### config.mk
export PLATFORM = ihp-sg13g2
export DESIGN_NAME = core_alu_issue
export DESIGN_NICKNAME = d
export VERILOG_FILES = /design/src/rtl/core_alu_issue.sv
export SDC_FILE = /design/constraint.sdc
export NUM_CORES = 1
export LEC_CHECK = 0
export ABC_AREA = 1
export BUFFER_PORTS_ARGS = -buffer_cell sg13g2_buf_4
export CAP_MARGIN = 10
export CORE_MARGIN = 35
export CORE_UTILIZATION = 40
export CTS_CLUSTER_DIAMETER = 150
export DETAILED_ROUTE_END_ITERATION = 8
export HOLD_SLACK_MARGIN = 0.06
export PLACE_DENSITY = 0.7
export SYNTH_ARGS = -nofsm -noshare
export SYNTH_HDL_FRONTEND = slang
export SYNTH_SLANG_ARGS = --single-unit
### constraint.sdc
create_clock -name clk -period 5.6 [get_ports clk]
set_input_delay 0 -clock clk [delete_from_list [all_inputs] [get_ports clk]]
set_output_delay 0 -clock clk [all_outputs]
set_load 0.01 [all_outputs]
### src/rtl/core_alu_issue.sv
// Two-stage ALU issue/result pipe: S1 holds operands for an external ALU,
// S2 holds the result until the writeback consumer accepts it.
module core_alu_issue (
    input  logic        clk,
    input  logic        rst_n,
    input  logic        dec_valid,
    output logic        dec_ready,
    input  logic [31:0] dec_rs1,
    input  logic [31:0] dec_rs2,
    input  logic [31:0] dec_imm,
    input  logic [31:0] dec_pc,
    input  logic        dec_op1_pc,
    input  logic        dec_op2_imm,
    input  logic [3:0]  dec_func,
    input  logic [4:0]  dec_rd,
    input  logic        dec_rd_we,
    input  logic        flush,
    output logic        alu_eval_en,
    output logic [31:0] alu_opnum1,
    output logic [31:0] alu_opnum2,
    output logic [3:0]  alu_func,
    input  logic [31:0] alu_res,
    output logic        wb_valid,
    input  logic        wb_ready,
    output logic [31:0] wb_data,
    output logic [4:0]  wb_rd,
    output logic        wb_we,
    output logic [31:0] retire_cnt
);

    typedef struct packed {
        logic [31:0] op1;
        logic [31:0] op2;
        logic [3:0]  func;
        logic [4:0]  rd;
        logic        we;
    } s1_t;

    typedef struct packed {
        logic [31:0] data;
        logic [4:0]  rd;
        logic        we;
    } s2_t;

    logic s1_valid, s2_valid;
    logic s1_adv, accept;
    s1_t  s1;
    s2_t  s2;

    assign s1_adv    = s1_valid && (!s2_valid || wb_ready);
    assign dec_ready = !flush && (!s1_valid || s1_adv);
    assign accept    = dec_valid && dec_ready;

    assign alu_eval_en = s1_valid;
    assign alu_opnum1  = s1_valid ? s1.op1  : 32'd0;
    assign alu_opnum2  = s1_valid ? s1.op2  : 32'd0;
    assign alu_func    = s1_valid ? s1.func : 4'd0;

    assign wb_valid = s2_valid;
    assign wb_data  = s2.data;
    assign wb_rd    = s2.rd;
    assign wb_we    = s2_valid && s2.we;

    // Flush wins over both accept and advance; a handshake in the same cycle still retires.
    always_ff @(posedge clk or negedge rst_n) begin
        if (!rst_n) begin
            s1_valid <= 1'b0;
            s2_valid <= 1'b0;
        end else if (flush) begin
            s1_valid <= 1'b0;
            s2_valid <= 1'b0;
        end else begin
            if (accept)      s1_valid <= 1'b1;
            else if (s1_adv) s1_valid <= 1'b0;

            if (s1_adv)        s2_valid <= 1'b1;
            else if (wb_ready) s2_valid <= 1'b0;
        end
    end

    always_ff @(posedge clk or negedge rst_n) begin
        if (!rst_n) begin
            s1 <= '0;
        end else if (accept) begin
            s1.op1  <= dec_op1_pc  ? dec_pc  : dec_rs1;
            s1.op2  <= dec_op2_imm ? dec_imm : dec_rs2;
            s1.func <= dec_func;
            s1.rd   <= dec_rd;
            s1.we   <= dec_rd_we && (dec_rd != 5'd0);
        end
    end

    always_ff @(posedge clk or negedge rst_n) begin
        if (!rst_n) begin
            s2 <= '0;
        end else if (s1_adv && !flush) begin
            s2.data <= alu_res;
            s2.rd   <= s1.rd;
            s2.we   <= s1.we;
        end
    end

    always_ff @(posedge clk or negedge rst_n) begin
        if (!rst_n)                   retire_cnt <= 32'd0;
        else if (wb_valid && wb_ready) retire_cnt <= retire_cnt + 32'd1;
    end

endmodule

==> metrics.md, run 1 <==
| Metric | Value |
|---|---|
| Crit Path Category | `flop to flop` |
| Leakage | `836 nW` |
| Remaining Overflow, GRT | `0` |
| Core Box Area | `31000 um2` |
| Power share of the clock group | `36.1%` |
| Die height | `249 um` |
| Sequential element share of the synthesized area | `55.9%` |
| Clock transition at the registers of the reported paths | `0.02 ns` |
| Post-CTS setup buffers | `0` |
| Layout Nets | `1507` |
| IO buf count | `317` |
| First-pass GRT wire length | `59600 um` |
| Worst path arrival time | `2.72 ns` |
| Num CTS Buffers | `49` |
| Cell Int Power | `0.00276 W` |
| Fin crit share | `44.5%` |
| # diodes | `0` |
| Fillers | `1276` |
| Synth Instances | `787` |
| Footprint of the multi-input gates | `4550 um2` |
| Yosys warns | `1` |
| Clock Root Buffer | `buf_8` |
| Skew final | `0.0202 ns` |
| Largest net degree at the start of global routing | `17` |
| Post-synth cell types | `21` |
| CTS Sinks | `146` |
| Total Routing Usage GR | `8.70%` |
| Grt Metal2 use | `21.6%` |
| Slew @ Worst Pin | `0.293 ns` |
| RSZ-0062 raised after global routing | `false` |
| Post-route insts no fill | `1342` |
| Area contributors post-synth | `dfrbpq_1 (56%), o21ai_1 (9.5%), nand2_1 (8.3%)` |
| Finished Cell Area | `21800 um2` |
| FF+latch area | `7150 um2` |
| Die area | `61900 um2` |
| Sw frac | `18.6%` |
| 1st-iter DRT viols | `412` |
| Fin crit period | `2.49 ns` |
| GRT Max-Usage Layer | `Metal2` |
| Sequential share of power | `48.7%` |
| TritonCTS clock tree | `built` |
| Seq cells post-synth | `146` |
| Clk Latency, worst-skew pair | `0.38 ns` |
| Critical Path Fanout Max | `6` |
| Most frequent cells in the layout | `buf_4 (317), dlygate4sd3_1 (176), nand2_1 (146), dfrbpq_1 (146), o21ai_1 (134)` |
| Worst slew margin | `88.3%` |
| Mapped Nets | `964` |
| Drt drc | `0` |
| Area post-placement | `17400 um2` |
| Detailed Place HPWL | `31200 um` |
| Worst Hold Class | `input port to flop` |
| Clock tree buffer depth | `3` |
| Switching power | `0.000629 W` |
| Failing checks | `fanout limit` |
| DR vias/cell | `5.26` |
| Share of layout cells above drive strength 1 | `27.9%` |
| Outcome | `complete, but fails checks` |
| Max-Cap Viols | `0` |
| Max IR drop VDD | `3.02 mV` |
| Post-Syn Area per Cell | `16.3 um2` |
| Chip Width | `249 um` |
| Critical path endpoint category | `flop` |
| Initial core utilization | `41.2%` |
| Tap cells | `0` |
| Worst EP required | `5.83 ns` |
| DR vias | `7063` |
| Final ANT Viol Nets | `0` |
| Rows | `46` |
| Setup-failing EPs final | `0` |
| CTS resizes | `0` |
| Gate power share | `15.2%` |
| Pins over their fanout limit | `1` |
| Antenna violations before repair | `0` |
| Synth top area share | `55.9%` |
| Drt total wl | `41700 um` |
| F_max | `0.402 GHz` |
| Final Slew Violations | `0` |
| Most common cell after layout, fill and taps aside | `buf_4` |
| Power per Cell Area | `155 nW/um2` |
| Drt wl/cell | `31.1 um` |
| Area grow syn2layout | `70.7%` |
| Yosys top cell by area | `dfrbpq_1` |
| R2R setup slack | `3.11 ns` |
| Vias in the first global route | `7498` |
| Final Hold Vio Count | `0` |
| Hold buffers post-CTS | `176` |
| Synthesized area | `12800 um2` |
| Setup tns final | `0 ns` |
| Placed instance count | `1103` |
| I/O pin count | `318` |
| H-tree level count | `5` |
| Startpoint type of the worst setup path | `flop` |
| Metal3 Track Usage GR | `13.8%` |
| Drt first pass iters | `4` |
| GPL Wtd Cong | `0.601` |
| GR Metal4 Demand/Resource | `0.131%` |
## synthesized netlist by cell type
| library cell | n |
|---|---|
| and2_1 | 1 |
| nor2_2 | 1 |
| mux2_1 | 45 |
| a21oi_1 | 6 |
| nor2_1 | 10 |
| dfrbpq_1 | 146 |
| xor2_1 | 3 |
| nor3_1 | 2 |
| xnor2_1 | 20 |
| nand2_1 | 146 |
| o21ai_1 | 134 |
| nand3_1 | 7 |
| nand2b_2 | 1 |
| nor3_2 | 4 |
| nor4_1 | 5 |
| nand2b_1 | 67 |
| nand2_2 | 3 |
| nor2b_1 | 5 |
| nand4_1 | 7 |
| buf_1 | 80 |
| inv_1 | 94 |
## cell families after synthesis
kind of cell    Yosys count  share of synthesized area (%)
compound gates          140                           9.93
flops                   146                           55.9
xor+xnor                 23                           2.61
buf+inv                 174                           8.54
mux                      45                           6.38
simple gates            259                           16.6
## critical path, stage by stage (launching register included)
cell,delay (ns)
dfrbpq_1,0.24
nand2_2,0.10
nor2_2,0.10
nand4_1,0.24
nor3_2,0.17
nand4_1,0.25
nor3_2,0.17
nand4_1,0.23
nor3_2,0.19
nand4_1,0.25
nor3_2,0.20
nand2_2,0.09
xnor2_1,0.11
## power groups by stage
stage,logic (W),clock network [W],registers (W)
2_1_floorplan,0.000177,0,0.00164
3_3_place_gp,0.000418,0,0.00165
3_5_place_dp,0.000419,0,0.00166
4_1_cts,0.000512,0.00124,0.00165
5_1_grt,0.000556,0.00129,0.00166
6_report,0.000514,0.00122,0.00165
## sequential cells by signal, indices dropped and copies added (netlist names)
register	cells
s1	74
retire_cnt	32
wb_data	32
wb_rd	5
alu_eval_en	1
s2	1
wb_valid	1
## final timing paths
path | from | end | depth (start not counted)
worst max-delay path | wb_valid$_DFFE_PN0P_ | retire_cnt[27]$_DFFE_PN0P_ | 12
worst max register to register | wb_valid$_DFFE_PN0P_ | retire_cnt[27]$_DFFE_PN0P_ | 12
worst min register to register | retire_cnt[31]$_DFFE_PN0P_ | retire_cnt[31]$_DFFE_PN0P_ | 1
min in group asynchronous | rst_n | s1[54]$_DFFE_PN0P_ | 2
max in group asynchronous | rst_n | retire_cnt[24]$_DFFE_PN0P_ | 7
worst min-delay path | dec_valid | s1[57]$_DFFE_PN0P_ | 4
## area by class of cell
class | count | share of cell area, %
Inverter | 94 | 2.34
Sequential cell | 146 | 32.7
Clock inverter | 14 | 0.349
Clock buffer | 49 | 6.89
Multi-Input combinational cell | 467 | 20.8
Timing Repair Buffer | 572 | 36.8
## metal layers
metal	part of all wire (%)	wire, um
Metal2	54	22400
Metal3	44	18400
Metal4	2.1	884
Metal5	0	0
## through the flow
stage | util, % | power (W) | setup WS [ns] | hold slack [ns]
6_report | 70.4 | 0.00339 | 3.11 | 0.0914
5_1_grt | 70.4 | 0.00351 | 2.81 | 0.113
4_1_cts | 70.4 | 0.00340 | 3.10 | 0.0892
3_5_place_dp | 56.0 | 0.00207 | 3.11 | 0.145
3_3_place_gp | 56.0 | 0.00207 | 3.26 | 0.142
2_1_floorplan | - | 0.00182 | 3.47 | 0.0527
No activity file was read; power rests on OpenSTA's default activity.
==> inputs of run 2 (changes only) <==
==> constraint.sdc (replaced) <==
create_clock -name clk -period 2.6 [get_ports clk]
set_input_delay 0 -clock clk [delete_from_list [all_inputs] [get_ports clk]]
set_output_delay 0 -clock clk [all_outputs]
set_load 0.01 [all_outputs]
==> run 2 against run 1 <==
Against the previous run:
- the run still ends with fanout limit unresolved
- routed wire length is 0.44% higher
- clock-buffer cell count unchanged
- sequential cell count stayed put
- sequential power grew 120%
- global-route usage hardly changed
- register-to-register slack worse by 2.9 ns
- first-iteration DRC count is 1.5% higher
- final cell count is 0.67% higher
- die area stayed put
- fmax grew 5.5%
- total power grew 120%
- critical path type unchanged
- largest cell class unchanged
- highest routed layer unchanged
==> metrics.md, run 2 (same netlist as run 1, synthesis figures left out) <==
| Metric | Value |
|---|---|
| Final Slew Violations | `0 (unchanged)` |
| Layout Nets | `1516 (+0.60%)` |
| I/O pin count | `318 (unchanged)` |
| Critical path endpoint category | `flop` |
| Initial core utilization | `41.2% (unchanged)` |
| Area post-placement | `17400 um2 (+0.21%)` |
| Drt total wl | `41900 um (+0.44%)` |
| CP peak stage delay | `0.26 ns (about the same)` |
| First-pass GRT wire length | `59600 um (about the same)` |
| Vias in the first global route | `7432 (-0.88%)` |
| Worst path arrival time | `2.60 ns (-0.12 ns)` |
| Final Hold Vio Count | `0 (unchanged)` |
| CTS Sinks | `146 (unchanged)` |
| Hold Startpoint | `dec_valid` |
| Critical path startpoint | `wb_valid$_DFFE_PN0P_` |
| Power per Cell Area | `334 nW/um2 (+120%)` |
| Pins over their fanout limit | `1 (unchanged)` |
| Worst EP required | `2.84 ns (-2.99 ns)` |
| TritonCTS clock tree | `built` |
| Core Box Area | `31000 um2 (unchanged)` |
| Total Routing Usage GR | `8.70% (about the same)` |
| Fin crit share | `90.8% (+46 points)` |
| Antenna violations before repair | `0 (unchanged)` |
| CP max-delay cell | `nand4_1` |
| GPL Wtd Cong | `0.601 (about the same)` |
| Clock tree buffer depth | `3 (unchanged)` |
| Setup tns final | `0 ns (unchanged)` |
| Setup-failing EPs final | `0 (unchanged)` |
| Failing checks | `fanout limit` |
| Die area | `61900 um2 (unchanged)` |
| H-tree level count | `5 (unchanged)` |
| Drt first pass iters | `4 (unchanged)` |
| Remaining Overflow, GRT | `0 (unchanged)` |
| Metal3 wire len | `18300 um (-0.48%)` |
| Clock transition at the registers of the reported paths | `0.03 ns (about the same)` |
| Leakage | `831 nW (-0.68%)` |
| Final ANT Viol Nets | `0 (unchanged)` |
| Worst slew margin | `86.7% (-1.6 points)` |
| Num CTS Buffers | `49 (unchanged)` |
| FF-to-FF Start | `wb_valid$_DFFE_PN0P_` |
| Fin crit period | `2.36 ns (-0.131 ns)` |
| Drt drc | `0 (unchanged)` |
| Largest net degree at the start of global routing | `17 (unchanged)` |
| Hold_ws | `0.103 ns (+0.0115 ns)` |
| WP buf/inv | `1 (+1)` |
| Crit Path Category | `flop to flop` |
| DR vias | `7104 (+0.58%)` |
| Most common cell after layout, fill and taps aside | `buf_4` |
| Finished Cell Area | `21900 um2 (+0.31%)` |
| Clock Root Buffer | `buf_8` |
| Metal2 WL | `22500 um (+0.37%)` |
| Largest register FFs | `74 (unchanged)` |
| Critical Path Fanout Max | `6 (unchanged)` |
| CTS resizes | `0 (unchanged)` |
| Skew final | `0.0134 ns (-0.00682 ns)` |
| Area grow syn2layout | `71.2%` |
| Max IR drop VDD | `6.13 mV (+100%)` |
| Clk Latency, worst-skew pair | `0.37 ns (about the same)` |
| Top Family by Delay on Critical Path | `simple AND/OR/NAND/NOR gates` |
| IO buf count | `317 (unchanged)` |
| Slew @ Worst Pin | `0.334 ns (+0.0406 ns)` |
| Most frequent cells in the layout | `buf_4 (317), dlygate4sd3_1 (176), nand2_1 (146), dfrbpq_1 (146), o21ai_1 (134)` |
| DR vias/cell | `5.26 (about the same)` |
| Cell Chain, Critical Path | `nand2_2, nor2_2, nand4_1, buf_2, nor3_2, nand4_1, nor3_2, nand4_1, nor3_2, nand4_1, nor3_2, nand2_2, nor2_1, a21oi_1` |
| Chip Width | `249 um (unchanged)` |
| Drt wl/cell | `31.0 um (-0.23%)` |
| Worst Hold Class | `input port to flop` |
| Uppermost routed layer | `Metal4` |
| Detailed Place HPWL | `31400 um (+0.75%)` |
| Largest register by flop count | `s1` |
| Die height | `249 um (unchanged)` |
| Startpoint type of the worst setup path | `flop` |
| Rows | `46 (unchanged)` |
| Share of layout cells above drive strength 1 | `27.8% (-0.11 points)` |
| Max-Cap Viols | `0 (unchanged)` |
| # diodes | `0 (unchanged)` |
| F_max | `0.424 GHz (+5.5%)` |
| 1st-iter DRT viols | `418 (+1.5%)` |
| DR WL Metal4 | `1070 um (+21%)` |
| Outcome | `complete, but fails checks` |
| Tap cells | `0 (unchanged)` |
[run 2: cell types whose count changed in the layout (fill, tap and decap cells not counted), sizes merged]
cell / delta
buf: +9
[run 2: worst paths after layout]
path	to	slack [ns]	cells past startpoint
setup / recovery	retire_cnt[28]$_DFFE_PN0P_	0.24	14
hold / removal	s1[62]$_DFFE_PN0P_	0.10	4
setup reg to reg	retire_cnt[28]$_DFFE_PN0P_	0.24	14
hold reg to reg	s1[50]$_DFFE_PN0P_	0.29	2
max in group asynchronous	retire_cnt[31]$_DFFE_PN0P_	1.59	5
min in group asynchronous	retire_cnt[1]$_DFFE_PN0P_	0.24	2
[run 2: tightest hold or removal path: stages]
cell and delay, ns:
buf_4 0.06, nand2_1 0.14, buf_1 0.15, o21ai_1 0.08
[run 2: report_power, final]
group	total, W	switching (W)	internal (W)
logic	0.00111	0.000425	0.000681
clock network	0.00265	0.000814	0.00184
registers	0.00355	0.000135	0.00342
[run 2: metrics by stage]
step	std cells	util (%)	setup slack, ns	total power [W]
floorplan	787	-	0.470	0.00391
global placement	1108	56.1	0.235	0.00446
detailed placement	1108	56.1	0.143	0.00447
CTS	1347	70.5	0.109	0.00733
global route	1351	70.6	-0.0107	0.00757
finish	1351	70.6	0.240	0.00731
[run 2: layout make-up]
cell class,count,area [um2]
clock buffers,49,1500
clock inverters,14,76.2
fillers,1283,9140
inverters,94,512
multi-input cells,467,4550
flip-flops and latches,146,7150
repair buffers,581,8120
[run 2: timing repair]
item / in CTS / in global routing
endpoints found under the hold margin: 120 / 0
setup endpoints to repair: 0 / 4
hold buffers: 176 / 0
setup buffers: 0 / 4
[run 2: per-layer routing]
metal	track usage, %	vias to the layer above
Metal1	-	3700
Metal2	21.5	3263
Metal3	13.7	141
Metal4	0.442	0
Metal5	0	-
